File: config.mk
export PLATFORM = ihp-sg13g2
export DESIGN_NAME = conv_encoder_framer
export DESIGN_NICKNAME = d
export VERILOG_FILES = /design/src/rtl/conv_enc_pkg.sv /design/src/rtl/conv_enc_core.sv /design/src/rtl/conv_encoder_framer.sv
export SDC_FILE = /design/constraint.sdc
export NUM_CORES = 1
export LEC_CHECK = 0
export ABC_AREA = 1
export ABC_CLOCK_PERIOD_IN_PS = 2200
export BUFFER_PORTS_ARGS = -buffer_cell sg13g2_buf_1
export CAP_MARGIN = 20
export CORE_AREA = 18 18 81 84
export DETAILED_ROUTE_END_ITERATION = 10
export DIE_AREA = 0 0 99 102
export RECOVER_POWER = 50
export SKIP_CTS_REPAIR_TIMING = 1
export SKIP_LAST_GASP = 1
export SYNTH_ARGS = -nofsm -noshare
export SYNTH_HDL_FRONTEND = slang
export SYNTH_SLANG_ARGS = --single-unit
File: constraint.sdc
create_clock -name clk -period 2.2 [get_ports clk]
set_input_delay 0.11 -clock clk [delete_from_list [all_inputs] [get_ports clk]]
set_output_delay 0.11 -clock clk [all_outputs]
set_load 0.1 [all_outputs]
File: src/rtl/conv_enc_pkg.sv
// Shared types, default code parameters and parity helper for the rate-1/2
// convolutional encoder.
package conv_enc_pkg;

   typedef enum logic [1:0] {IDLE, DATA, TAIL} enc_state_t;

   localparam int unsigned   DefaultK  = 3;
   localparam logic [2:0]    DefaultG0 = 3'b111;
   localparam logic [2:0]    DefaultG1 = 3'b101;
   localparam int unsigned   MaxK      = 9;

   function automatic logic parity(input logic [MaxK-1:0] v);
      return ^v;
   endfunction

endpackage

File: src/rtl/conv_enc_core.sv
// Encoder shift register and generator parity; cx_next is the symbol for the
// current input bit u given the stored history.
module conv_enc_core
   import conv_enc_pkg::*;
#(
   parameter int unsigned    K  = DefaultK,
   parameter logic [K-1:0]   G0 = K'(DefaultG0),
   parameter logic [K-1:0]   G1 = K'(DefaultG1)
) (
   input  logic       clk,
   input  logic       reset,
   input  logic       u,
   input  logic       shift_en,
   output logic [1:0] cx_next
);

   // sr[K-2] is the newest stored bit, sr[0] the oldest.
   logic [K-2:0] sr;
   logic [K-1:0] w;

   assign w       = {u, sr};
   assign cx_next = {parity(MaxK'(w & G0)), parity(MaxK'(w & G1))};

   always_ff @(posedge clk) begin
      if (!reset) begin
         sr <= '0;
      end else if (shift_en) begin
         sr <= {u, sr[K-2:1]};
      end
   end

endmodule

File: src/rtl/conv_encoder_framer.sv
// Framed rate-1/2 convolutional encoder: valid/ready in, one code symbol per
// cycle out, K-1 zero tail bits appended to every frame.
module conv_encoder_framer
   import conv_enc_pkg::*;
#(
   parameter int unsigned    K  = DefaultK,
   parameter logic [K-1:0]   G0 = K'(DefaultG0),
   parameter logic [K-1:0]   G1 = K'(DefaultG1)
) (
   input  logic       clk,
   input  logic       reset,
   input  logic       d_in,
   input  logic       d_valid,
   input  logic       d_last,
   output logic       d_ready,
   output logic [1:0] cx,
   output logic       cx_valid,
   output logic       cx_last,
   input  logic       cx_ready,
   output logic       busy
);

   localparam int unsigned TW = $clog2(K);

   enc_state_t    state;
   logic [TW-1:0] tail_cnt;
   logic          slot_free;
   logic          xfer;
   logic          emit;
   logic          last_tail;
   logic          u;
   logic [1:0]    cx_next;

   assign slot_free = !cx_valid || cx_ready;
   assign d_ready   = (state != TAIL) && slot_free && reset;
   assign xfer      = d_valid && d_ready;
   assign emit      = xfer || ((state == TAIL) && slot_free);
   assign last_tail = (state == TAIL) && (tail_cnt == '0);
   assign u         = (state == TAIL) ? 1'b0 : d_in;
   assign busy      = (state != IDLE);

   conv_enc_core #(
      .K  (K),
      .G0 (G0),
      .G1 (G1)
   ) u_core (
      .clk      (clk),
      .reset    (reset),
      .u        (u),
      .shift_en (emit),
      .cx_next  (cx_next)
   );

   always_ff @(posedge clk) begin
      if (!reset) begin
         state    <= IDLE;
         tail_cnt <= '0;
         cx       <= '0;
         cx_valid <= 1'b0;
         cx_last  <= 1'b0;
      end else begin
         if (emit) begin
            cx       <= cx_next;
            cx_valid <= 1'b1;
            cx_last  <= last_tail;
         end else if (cx_ready) begin
            cx_valid <= 1'b0;
            cx_last  <= 1'b0;
         end

         case (state)
            IDLE, DATA: begin
               if (xfer) begin
                  if (d_last) begin
                     state    <= TAIL;
                     tail_cnt <= TW'(K - 2);
                  end else begin
                     state <= DATA;
                  end
               end
            end
            TAIL: begin
               if (slot_free) begin
                  if (tail_cnt == '0) begin
                     state <= IDLE;
                  end else begin
                     tail_cnt <= tail_cnt - 1'b1;
                  end
               end
            end
            default: state <= IDLE;
         endcase
      end
   end

endmodule

Word level (Yosys, flattened, before mapping)
Index checks and enable logic that the tools add are counted.
- $add $sub $neg: 1
- reductions and logical operators: 18
- equality and inequality tests: 8
- multiplexer cells: 14
- operators with widths (cell ; count):
    $reduce_xor 9->1 ; 2
    $mux 2 ; 8
    $ne 2x2->1 const B ; 5
    $pmux 2 s2 ; 2
    $reduce_bool 2->1 ; 3
    $logic_and 1x1->1 ; 5
    $reduce_and 5->1 ; 1
    $logic_not 2->1 ; 2
    $mux 1 ; 4
    $reduce_and 3->1 ; 1
    $eq 2x1->1 const B ; 1
    $eq 2x2->1 const B ; 1
    $logic_or 1x1->1 ; 2
    $ne 2x1->1 const B ; 1
    $reduce_or 2->1 ; 1
    $sub 2x1->2 const B ; 1
    $logic_not 1->1 ; 1
- bits in registers: 10
- logic and storage cells: 47
- input bits: 6
- output and inout bits: 6

Depth between registers and ports, before layout
Gate-level depths: netlist (run 1).
- word-level depth: 7
- mapped depth: 8
- gate-level depth less buffers: 8

By module
A second synthesis (run 1) with hierarchy kept.
- cells, all modules: 79
- area, all modules: 1081.4 um^2
- modules (own cells, without submodules) (module ; cells each ; sequential area each (um^2) ; area each (um^2) ; instances):
    conv_encoder_framer ; 62 ; 391.9 ; 865.5 ; 1
    conv_enc_core ; 17 ; 98.0 ; 215.9 ; 1

Worst setup path after synthesis (run 1)
Ideal clock, no wire load.
- kind: reg-to-output
- start point: register cx_valid
- end point: output d_ready
- setup slack: 0.618 ns
- buffers on the path: 0
- required time: 2.090 ns
- stages on the path, launching flop included: 4
- arrival: 1.472 ns
- cells stage by stage: dfrbpq_1 inv_1 nor2_1 nor3_1
- longest elaborated chain between the ends: 4
- RTL lines (item ; RTL line ; RTL):
    start, declared ; conv_encoder_framer.sv:17 ; output logic cx_valid,
    start signal, assigned ; conv_encoder_framer.sv:59 ; cx_valid <= 1'b0;
    start signal, assigned ; conv_encoder_framer.sv:64 ; cx_valid <= 1'b1;
    start signal, assigned ; conv_encoder_framer.sv:67 ; cx_valid <= 1'b0;
    $logic_not 1->1 ; conv_encoder_framer.sv:34 ; assign slot_free = !cx_valid || cx_ready;
    $logic_or 1x1->1 ; conv_encoder_framer.sv:34 ;
    $logic_and 1x1->1 (2 in a row) ; conv_encoder_framer.sv:35 ; assign d_ready = (state != TAIL) && slot_free && reset;
    end, declared ; conv_encoder_framer.sv:15 ; output logic d_ready,
Every way passes these cells.

Worst setup path in the final report (run 1)
- start point: register state[0]
- end point: output d_ready
- longest elaborated chain between the ends: 3
- RTL lines (item ; RTL line ; RTL):
    start, declared ; conv_encoder_framer.sv:25 ; enc_state_t state;
    start signal, assigned ; conv_encoder_framer.sv:56 ; state <= IDLE;
    start signal, assigned ; conv_encoder_framer.sv:75 ; state <= TAIL;
    start signal, assigned ; conv_encoder_framer.sv:78 ; state <= DATA;
    $ne 2x2->1 ; conv_encoder_framer.sv:35 ;
    $logic_and 1x1->1 (2 in a row) ; conv_encoder_framer.sv:35 ;
Every way passes these cells.

==> results of run 1 <==
cell usage in the layout, fill, tap and decap left out:
| cell | netlist | layout |
|---|---|---|
| buf_2 | 0 | 3 |
| a22oi_1 | 1 | 1 |
| nand2_1 | 15 | 17 |
| inv_8 | 1 | 1 |
| nor2b_1 | 1 | 1 |
| nor2_1 | 5 | 5 |
| dfrbpq_1 | 10 | 10 |
| nor2b_2 | 1 | 1 |
| buf_1 | 0 | 12 |
| tiehi | 1 | 10 |
| o21ai_1 | 1 | 1 |
| nand2_2 | 3 | 1 |
| xnor2_1 | 2 | 2 |
| nand3_1 | 5 | 5 |
| and3_1 | 1 | 1 |
| a21oi_1 | 6 | 6 |
| nor3_1 | 3 | 3 |
| a21oi_2 | 1 | 1 |
| nand4_1 | 2 | 2 |
| inv_1 | 9 | 11 |
how the worst max path moves through the flow:
stage	startpoint	end	cells past startpoint
3_5_place_dp	reset	tail_cnt[0]$_SDFFE_PN0P_	8
3_3_place_gp	reset	tail_cnt[0]$_SDFFE_PN0P_	8
5_1_grt	state[0]$_SDFFE_PN0P_	d_ready	5
4_1_cts	state[0]$_SDFFE_PN0P_	d_ready	5
6_report	state[0]$_SDFFE_PN0P_	d_ready	5
2_1_floorplan	cx_valid$_SDFFE_PN0P_	d_ready	3
cells in the mapped netlist:
cell / number
nand2_1: 15
dfrbpq_1: 10
inv_1: 9
a21oi_1: 6
nand3_1: 5
nor2_1: 5
nand2_2: 3
nor3_1: 3
inv_2: 2
nand4_1: 2
xnor2_1: 2
a21oi_2: 1
a22oi_1: 1
and3_1: 1
inv_8: 1
nor2b_1: 1
nor2b_2: 1
o21ai_1: 1
tiehi: 1
worst reg2reg max path: cells and delay by family (launching register included):
| family | cells | stage delay [ps] |
|---|---|---|
| buffers and inverters | 1 | 40 |
| flip-flops | 1 | 200 |
| AND/OR/NAND/NOR | 6 | 680 |
metrics by stage:
stage | instances | hold WS (ps) | power (mW) | cell area (um2) | setup WS, ps
4_1_cts | 94 | 145.5 | 0.3965 | 1183 | 1063
2_1_floorplan | 79 | 191.8 | 0.3177 | 1069 | 617.6
6_report | 94 | 153.6 | 0.3900 | 1172 | 1030
5_1_grt | 94 | 154.5 | 0.4068 | 1172 | 929.0
3_3_place_gp | 91 | 283.6 | 0.3305 | 1156 | 1252
3_5_place_dp | 91 | 283.7 | 0.3311 | 1156 | 1219
metal layers:
| metal | vias to the layer above | part of all wire |
|---|---|---|
| Metal1 | 268 | - |
| Metal2 | 190 | 0.53 |
| Metal3 | 11 | 0.44 |
| Metal4 | 0 | 0.033 |
| Metal5 | - | 0 |
cell type report:
cell class / instances / share of cell area
clock buffer: 3 / 0.02322
inverter: 12 / 0.06656
multi-input combinational: 47 / 0.3560
sequential: 10 / 0.4180
tie: 10 / 0.06192
timing repair buffer: 12 / 0.07430
logic make-up after synthesis:
logic type / share of synthesized area
and+or+nand+nor: 0.3056
AOI/OAI and AO/OA: 0.08857
other: 0.007234
xor gates and xnor gates: 0.02893
DFF: 0.4883
buffers and inverters: 0.08138
state kept, by name, indices dropped and copies added (netlist names):
name and flops:
cx_last 1, u_core.sr 2, cx 2, state 2, tail_cnt 2, cx_valid 1
power by group:
group	total [mW]	switching, mW	internal, mW
Combinational	0.0654	0.0503	0.0151
Sequential	0.260	0.00339	0.256
Clock	0.0650	0.0376	0.0272
Total	0.390	0.0913	0.298
==> metrics.csv, run 1 <==
stage;metric;value;unit
floorplanning;start_util;0.2502;
floorplanning;n_tap_cell;0;
power_and_ir_drop;p_leak;177.1;nW
worst_setup_path;path_delay_family;buffers and inverters;
worst_setup_path;r2r_slack;1170;ps
timing;setup_viol;0;
placed_design;dp_hpwl;1290;um
worst_setup_path;critPathLaunchType;register;
finish;post-route-util;0.2923;
hold_path;holdPathStages;3;
drt;dr.pass1.iters;4;
finish;nets;102;
power_and_ir_drop;peakVddDrop;1921;uV
drt;drc;0;
synthesis;synth.top_cells.by_area;dfrbpq_1 49%, nand2_1 11%, a21oi_1 5.4%, inv_1 4.9%, nand3_1 4.5%;
drt;metal2Wirelength;827;um
floorplanning;die_area;0.01010;mm2
synthesis;synth.top_cell.area_share;0.4883;
worst_setup_path;reg2reg_to;tail_cnt[0]$_SDFFE_PN0P_;
worst_setup_path;crit_fanout;5;
grt;grt_overflow_total;0;
finish;antennaDiodeCount;0;
worst_setup_path;r2r_start;state[0]$_SDFFE_PN0P_;
synthesis;ys_seq_area_frac;0.4883;
floorplanning;io_pins;12;
clock_tree;ctsRootBufferMaster;buf_2;
worst_setup_path;crit_chain;inv_1, nand2_1, inv_1, nor3_1, buf_1;
worst_setup_path;crit_path_end_kind;output pin;
timing;fmax;854.6;MHz
drt;wl_per_cell;16.62;um
grt;grt_pass1_wl;2692;um
clock_tree;clkSinkCount;10;
grt;globalRouteTotalUtil;0.02493;
timing;hold_viol_final;0;
worst_setup_path;cp_num_buf_inv;3;
synthesis;synth_cell_types;19;
floorplanning;fp.dieH;102;um
timing;slew_headroom;0.8304;
clock_tree;clockBufferDepth;2;
grt;gr-usage-metal2;0.06488;
timing;worst_pin_slew;425.2;ps
timing;tns;0;ps
worst_setup_path;cp_common_cell;inv_1;
synthesis;synth-seq-cells;10;
timing;drv_fanout;0;
clock_tree;htree_levels;1;
placed_design;gp_congestion;0.4516;
drt;routed-via-count;469;
timing;fin_skew;3.550;ps
drt;ant_nets;0;
worst_setup_path;cp.arrival;1060;ps
floorplanning;fp.dieW;99;um
finish;final-seq-area;489.9;um2
floorplanning;fp-row-count;17;
drt;drtIter0Drc;16;
clock_tree;cts_tree;built;
grt;grt_pass1_vias;468;
hold_path;holdCritPathClass;in2reg;
finish;area_growth;16.82;%
drt;vias_per_cell;4.989;
timing;period_minus_slack;1170;ps
grt;grt_max_degree;8;
worst_setup_path;slowest_stage;buf_1;
run_status;status;complete, no violations;
floorplanning;core;0.004010;mm2
synthesis;syn_avg_cell_area;14.33;um2
worst_setup_path;crit_type;reg2out;
flow_run;max_cap_viol_count;0;
synthesis;synth_area;0.001003;mm2
finish;n_fill_cell;293;
drt;wl_metal4;51;um
timing;fin_crit_sh;0.5319;
worst_setup_path;reg2regPathDepth;7;
synthesis;syn_inst;70;
synthesis;yosysWarnings;1;
worst_setup_path;required;2090;ps
finish;layout-drive-gt1-share;0.07447;
finish;multi_input_area;417.3;um2
timing;rsz0062_at_grt;false;
grt;grt_util_metal4;0;
hold_path;hold_start;d_in;
clock_tree;cts-buffers-inserted;3;
timing;final-max-slew-violation-count;0;
grt;antenna_found_initial;0;
worst_setup_path;slowest_delay;370;ps
drt;wl_metal3;684;um
grt;top_usage_layer;Metal2;
grt;metal3_usage;0.03753;
hold_path;worstHoldEndpoint;u_core.sr[1]$_SDFFE_PN0P_;
power_and_ir_drop;p_per_area;332.7;mW/mm2
synthesis;synth_top_area_cell;dfrbpq_1;
placed_design;port_buffers;11;
clock_tree;clkTransAtPathRegs;60;ps
clock_tree;clkLatencyLatePin;160;ps
drt;routed_wl;1562;um
(Power assumes the default switching activity.)
==> run 2, diff against run 1 <==
- ABC_CLOCK_PERIOD_IN_PS: 2200 -> 1000
- clock period: 2.2 -> 1 ns (I/O delays scaled with it)
==> run 2 against run 1 <==
Clock-buffer cell count grew 1. Design area grew 5.0%. Register-to-register slack lost 1100 ps. Routed wire length grew 7.6%. Core utilization grew 1.4 points. Final cell count grew 3.2%. Total power grew 130%. Sequential share of layout area shrank 1.7 points. Sequential power grew 120%. Via count grew 5.1%. Largest cell class unchanged.
==> metrics.csv, run 2 (same netlist as run 1, synthesis figures left out) <==
stage;metric;value;unit;change
run_status;status;complete, no violations;;
worst_setup_path;slowest_stage;dfrbpq_1;;
drt;drc;0;;unchanged
timing;fmax;1070;MHz;
clock_tree;clkLatencyLatePin;160;ps;about the same
clock_tree;ctsRootBufferMaster;buf_2;;
worst_setup_path;crit_path_end_kind;register;;
floorplanning;n_tap_cell;0;;unchanged
power_and_ir_drop;combPwrFrac;0.176;;+0.008
timing;fin_crit_sh;0.9345;;
finish;layout-drive-gt1-share;0.1856;;+0.1111
placed_design;placed_cell_area;0.001188;mm2;+2.8%
grt;antenna_found_initial;0;;unchanged
timing;hold_viol_final;0;;unchanged
grt;top_usage_layer;Metal2;;
hold_path;holdCritPathClass;in2reg;;
finish;final_cell_mix;15 x nand2_1, 13 x buf_1, 10 x tiehi;;
worst_setup_path;slowest_delay;210;ps;-160 ps
worst_setup_path;required;1050;ps;-1040 ps
clock_tree;htree_levels;1;;unchanged
worst_setup_path;cp_num_buf_inv;1;;-2
grt;grt_max_degree;9;;+1
grt;grt_pass1_vias;473;;+1.1%
finish;post-route-util;0.3068;;+0.01448
floorplanning;start_util;0.2502;;unchanged
clock_tree;clockBufferDepth;2;;unchanged
power_and_ir_drop;power_frac_clock;0.175;;+0.008
power_and_ir_drop;netSwitchingPower;0.2076;mW;+130%
worst_setup_path;critPathLaunchType;register;;
worst_setup_path;crit_type;reg2reg;;
drt;wl_metal3;721;um;+5.4%
timing;rsz0062_at_grt;false;;
finish;mostFrequentLayoutCell;nand2_1;;
finish;antennaDiodeCount;0;;unchanged
worst_setup_path;crit_fanout;5;;unchanged
drt;routed_wl;1681;um;+7.6%
power_and_ir_drop;p_per_area;717.7;mW/mm2;+120%
floorplanning;fp-row-count;17;;unchanged
floorplanning;core;0.004010;mm2;unchanged
power_and_ir_drop;switching_share;0.2352;;+0.0009717
drt;wl_per_cell;17.33;um;+4.3%
grt;grt_overflow_total;0;;unchanged
worst_setup_path;path_delay_family;simple AND/OR/NAND/NOR gates;;
drt;wl_metal4;70;um;+37%
floorplanning;die_area;0.01010;mm2;unchanged
grt;gr-usage-metal2;0.06394;;-0.0009403
power_and_ir_drop;intPower;0.6751;mW;+130%
placed_design;port_buffers;11;;unchanged
drt;dr.pass1.iters;4;;unchanged
timing;tns;0;ps;unchanged
finish;final_area;0.001230;mm2;+5.0%
timing;worst_pin_slew;418.0;ps;-7.192 ps
clock_tree;cts_tree;built;;
finish;n_fill_cell;286;;-2.4%
drt;ant_nets;0;;unchanged
timing;slew_headroom;0.8333;;+0.002868
power_and_ir_drop;p_leak;174.9;nW;-1.3%
grt;metal3_usage;0.03790;;+0.0003716
drt;metal2Wirelength;888;um;+7.4%
finish;area_growth;22.60;%;
timing;period_minus_slack;934.5;ps;
flow_run;max_cap_viol_count;0;;unchanged
clock_tree;clkTransAtPathRegs;70;ps;about the same
power_and_ir_drop;peakVddDrop;2911;uV;+51%
floorplanning;io_pins;12;;unchanged
floorplanning;fp.dieH;102;um;unchanged
drt;drtIter0Drc;10;;-6
power_and_ir_drop;pwr-share-seq;0.649;;-0.017
timing;setup_viol;0;;unchanged
timing;final-max-slew-violation-count;0;;unchanged
clock_tree;clkSinkCount;10;;unchanged
finish;nets;104;;+2.0%
grt;grt_pass1_wl;2714;um;+0.82%
worst_setup_path;crit_chain;inv_2, nand2_2, nand3_1, nand2_2, nand3_1, nand2_1, nor2b_2;;
placed_design;gp_congestion;0.4512;;about the same
drt;vias_per_cell;5.082;;+1.9%
grt;grt_util_metal4;0;;unchanged
grt;globalRouteTotalUtil;0.02482;;-0.0001043
timing;drv_fanout;0;;unchanged
floorplanning;fp.dieW;99;um;unchanged
worst_setup_path;cp.arrival;980;ps;-80 ps
drt;routed-via-count;493;;+5.1%
timing;fin_skew;10.70;ps;+7.151 ps
clock_tree;cts-buffers-inserted;3;;unchanged
[run 2: cell types whose count changed in the layout (fill, tap and decap cells not counted), sizes merged]
| cell | previous run | this run |
|---|---|---|
| buf | 15 | 18 |
[run 2: worst paths after layout]
| path | cells past startpoint | end | slack, ps | start |
|---|---|---|---|---|
| worst min register to register | 1 | tail_cnt[1]$_SDFFE_PN0P_ | 300 | tail_cnt[1]$_SDFFE_PN0P_ |
| worst min-delay path | 3 | u_core.sr[1]$_SDFFE_PN0P_ | 120 | d_in |
| worst max register to register | 7 | tail_cnt[0]$_SDFFE_PN0P_ | 70 | state[0]$_SDFFE_PN0P_ |
| worst max-delay path | 7 | tail_cnt[0]$_SDFFE_PN0P_ | 70 | state[0]$_SDFFE_PN0P_ |
[run 2: power by group through the flow]
stage          combinational (mW)  clock [mW]  sequential, mW
6_report                    0.155       0.154           0.573
5_1_grt                     0.168       0.185           0.573
4_1_cts                     0.156       0.161           0.572
3_5_place_dp                0.156           0           0.582
3_3_place_gp                0.155           0           0.582
2_1_floorplan              0.0823           0           0.619
[run 2: area by class of cell]
class / count / area (um2) / area share
clock buffer: 4 / 34.47 / 0.02802
multi-input combinational: 47 / 435.5 / 0.3540
sequential: 10 / 493.5 / 0.4012
tie: 10 / 72.58 / 0.05900
timing repair buffer: 14 / 110.7 / 0.08997
inverter: 12 / 83.46 / 0.06785
[run 2: through the flow]
stage / instances / hold slack (ps) / setup slack (ps) / power (mW)
after floorplan: 79 / 133.2 / 13.60 / 0.7010
after global placement: 92 / 273.1 / 112.1 / 0.7372
after detailed placement: 92 / 273.7 / 91.23 / 0.7385
after CTS: 96 / 104.1 / 62.51 / 0.8898
after global routing: 97 / 104.0 / 6.399 / 0.9254
final: 97 / 118.4 / 65.51 / 0.8829
[run 2: tightest hold or removal path: stages]
cell and delay, ps:
buf_1 70, a22oi_1 80, nor2_1 40
[run 2: layer usage]
metal	vias to the layer above	part of all wire
Metal1	276	-
Metal2	203	0.53
Metal3	14	0.43
Metal4	0	0.042
Metal5	-	0
==> run 3, diff against run 2 <==
- REMOVE_ABC_BUFFERS: not set -> 1
- SKIP_CTS_REPAIR_TIMING: 1 -> not set
- SKIP_LAST_GASP: 1 -> not set
==> run 3 against run 2 <==
Clock-buffer cell count fell by 1. Combinational power barely moved. Sequential power barely moved. Hold slack got worse by 12 ps. Design area fell by 1.9%. Flip-flop and latch count did not move. Global-route usage rose by 0.073 points. Setup slack improved by 10 ps. Clock power fell by 8%. Critical path depth rose by 1. Via count fell by 3.7%. Clock skew fell by 2.7 ps. Critical endpoint unchanged.
==> metrics.csv, run 3 (same netlist as run 1, synthesis figures left out) <==
stage;metric;value;unit;change
worst_setup_path;cp_common_cell;nand2_1;;
grt;grt_pass1_vias;449;;-5.1%
timing;final-max-slew-violation-count;0;;unchanged
drt;metal2Wirelength;896;um;+0.90%
grt;globalRouteTotalUtil;0.02555;;+0.0007301
power_and_ir_drop;peakVddDrop;4385;uV;+51%
floorplanning;die_area;0.01010;mm2;unchanged
power_and_ir_drop;pwr-share-seq;0.661;;+0.012
power_and_ir_drop;switching_share;0.2357;;+0.0005437
finish;finalNonFillerCells;95;;-2.1%
drt;wl_metal4;86;um;+23%
finish;antennaDiodeCount;0;;unchanged
timing;period_minus_slack;924.5;ps;-9.962 ps
finish;final_cell_mix;15 x nand2_1, 11 x buf_1, 10 x tiehi;;
grt;antenna_found_initial;0;;unchanged
power_and_ir_drop;p_total;0.8674;mW;-1.7%
finish;mostFrequentLayoutCell;nand2_1;;
floorplanning;core;0.004010;mm2;unchanged
drt;dr.pass1.iters;4;;unchanged
placed_design;placed_cells;92;;unchanged
placed_design;port_buffers;11;;unchanged
worst_setup_path;crit_type;reg2reg;;
hold_path;holdPathStages;3;;unchanged
power_and_ir_drop;combPwrFrac;0.175;;about the same
worst_setup_path;crit_path_end_kind;register;;
drt;vias_per_cell;5.000;;-1.6%
clock_tree;clkLatencyLatePin;160;ps;about the same
floorplanning;io_pins;12;;unchanged
finish;n_fill_cell;287;;+0.35%
worst_setup_path;slowest_stage;dfrbpq_1;;
timing;hold_viol_final;0;;unchanged
timing;fmax;1082;MHz;+1.1%
floorplanning;fp.dieH;102;um;unchanged
placed_design;placed_cell_area;0.001179;mm2;-0.76%
worst_setup_path;reg2regPathDepth;8;;+1
clock_tree;ctsRootBufferMaster;buf_2;;
clock_tree;htree_levels;1;;unchanged
power_and_ir_drop;p_leak;175.7;nW;+0.46%
run_status;status;complete, no violations;;
timing;setup_viol;0;;unchanged
clock_tree;clkTransAtPathRegs;60;ps;about the same
grt;grt_overflow_total;0;;unchanged
drt;wl_per_cell;17.61;um;+1.6%
timing;slew_headroom;0.8328;;about the same
timing;rsz0062_at_grt;false;;
worst_setup_path;critPathLaunchType;register;;
power_and_ir_drop;netSwitchingPower;0.2045;mW;-1.5%
finish;layout-drive-gt1-share;0.1684;;-0.01715
drt;wl_metal3;690;um;-4.3%
finish;final_area;0.001207;mm2;-1.9%
drt;drc;0;;unchanged
finish;nets;103;;-0.96%
placed_design;dp_hpwl;1401;um;
grt;grt_max_degree;9;;unchanged
power_and_ir_drop;intPower;0.6628;mW;-1.8%
hold_path;holdCritPathClass;in2reg;;
floorplanning;fp.dieW;99;um;unchanged
clock_tree;cts-buffers-inserted;3;;unchanged
drt;drtIter0Drc;41;;+31
drt;routed-via-count;475;;-3.7%
floorplanning;start_util;0.2502;;unchanged
clock_tree;cts_setup_buffers;0;;
placed_design;gp_congestion;0.4513;;about the same
worst_setup_path;slowest_delay;200;ps;about the same
floorplanning;fp-row-count;17;;unchanged
drt;ant_nets;0;;unchanged
finish;post-route-util;0.3009;;-0.005882
clock_tree;cts_resized;0;;
timing;worst_pin_slew;419.2;ps;+1.178 ps
finish;area_growth;20.25;%;
timing;fin_crit_sh;0.9245;;-0.009962
clock_tree;cts_hold_buf;0;;
clock_tree;cts_tree;built;;
worst_setup_path;crit_chain;inv_2, nand2_2, inv_1, o21ai_1, nand2_1, nand3_1, nand2_1, nor2b_2;;
clock_tree;clockBufferDepth;2;;unchanged
worst_setup_path;crit_fanout;5;;unchanged
worst_setup_path;required;1050;ps;about the same
timing;drv_fanout;0;;unchanged
power_and_ir_drop;p_per_area;718.9;mW/mm2;+0.17%
drt;routed_wl;1673;um;-0.48%
grt;grt_pass1_wl;2786;um;+2.7%
flow_run;max_cap_viol_count;0;;unchanged
worst_setup_path;cp.arrival;970;ps;about the same
power_and_ir_drop;power_frac_clock;0.164;;-0.011
floorplanning;n_tap_cell;0;;unchanged
clock_tree;clkSinkCount;10;;unchanged
timing;fin_skew;8.041;ps;-2.661 ps
## run 3: cell count changes in the layout (fill, tap and decap cells not counted)
cell	change
nor3_1	+1
inv_2	-1
nor3_2	-1
buf_1	-2
inv_1	+1
## run 3: per-layer routing
metal   share of wire  track usage  up-vias
Metal5              0            0        -
Metal4          0.051            0        0
Metal3           0.41      0.03567       15
Metal2           0.54      0.07005      188
Metal1              -            -      272
## run 3: power by group through the flow
stage | sequential (mW) | clock (mW) | combinational, mW
floorplan | 0.618 | 0 | 0.0812
global placement | 0.581 | 0 | 0.154
detailed placement | 0.582 | 0 | 0.154
CTS | 0.572 | 0.152 | 0.155
global route | 0.573 | 0.169 | 0.166
finish | 0.574 | 0.142 | 0.152
## run 3: layout make-up
type / count / area, um2 / share of cell area
Clock buffer: 3 / 27.22 / 0.02256
Tie cell: 10 / 72.58 / 0.06015
Inverter: 12 / 81.65 / 0.06767
Timing Repair Buffer: 13 / 103.4 / 0.08571
Sequential cell: 10 / 493.5 / 0.4090
Multi-Input combinational cell: 47 / 428.2 / 0.3549
## run 3: worst paths after layout
check / from / endpoint / slack [ps]
min: d_in / u_core.sr[1]$_SDFFE_PN0P_ / 110
min reg2reg: tail_cnt[1]$_SDFFE_PN0P_ / tail_cnt[1]$_SDFFE_PN0P_ / 310
max reg2reg: state[0]$_SDFFE_PN0P_ / tail_cnt[0]$_SDFFE_PN0P_ / 80
max: state[0]$_SDFFE_PN0P_ / tail_cnt[0]$_SDFFE_PN0P_ / 80
## run 3: metrics by stage
stage | setup slack [ps] | setup TNS, ps | hold WS [ps]
6_report | 75.47 | 0 | 106.4
5_1_grt | 16.17 | 0 | 107.8
4_1_cts | 49.43 | 0 | 101.1
3_5_place_dp | 89.15 | 0 | 275.7
3_3_place_gp | 117.1 | 0 | 274.1
2_1_floorplan | -522.4 | -1299 | 131.8
## run 3: critical path: cells and delay by family, from the launching register on
family / cells / cell delay, ps
compound gates: 1 / 100
buf+inv: 2 / 130
flops: 1 / 200
simple gates: 5 / 390
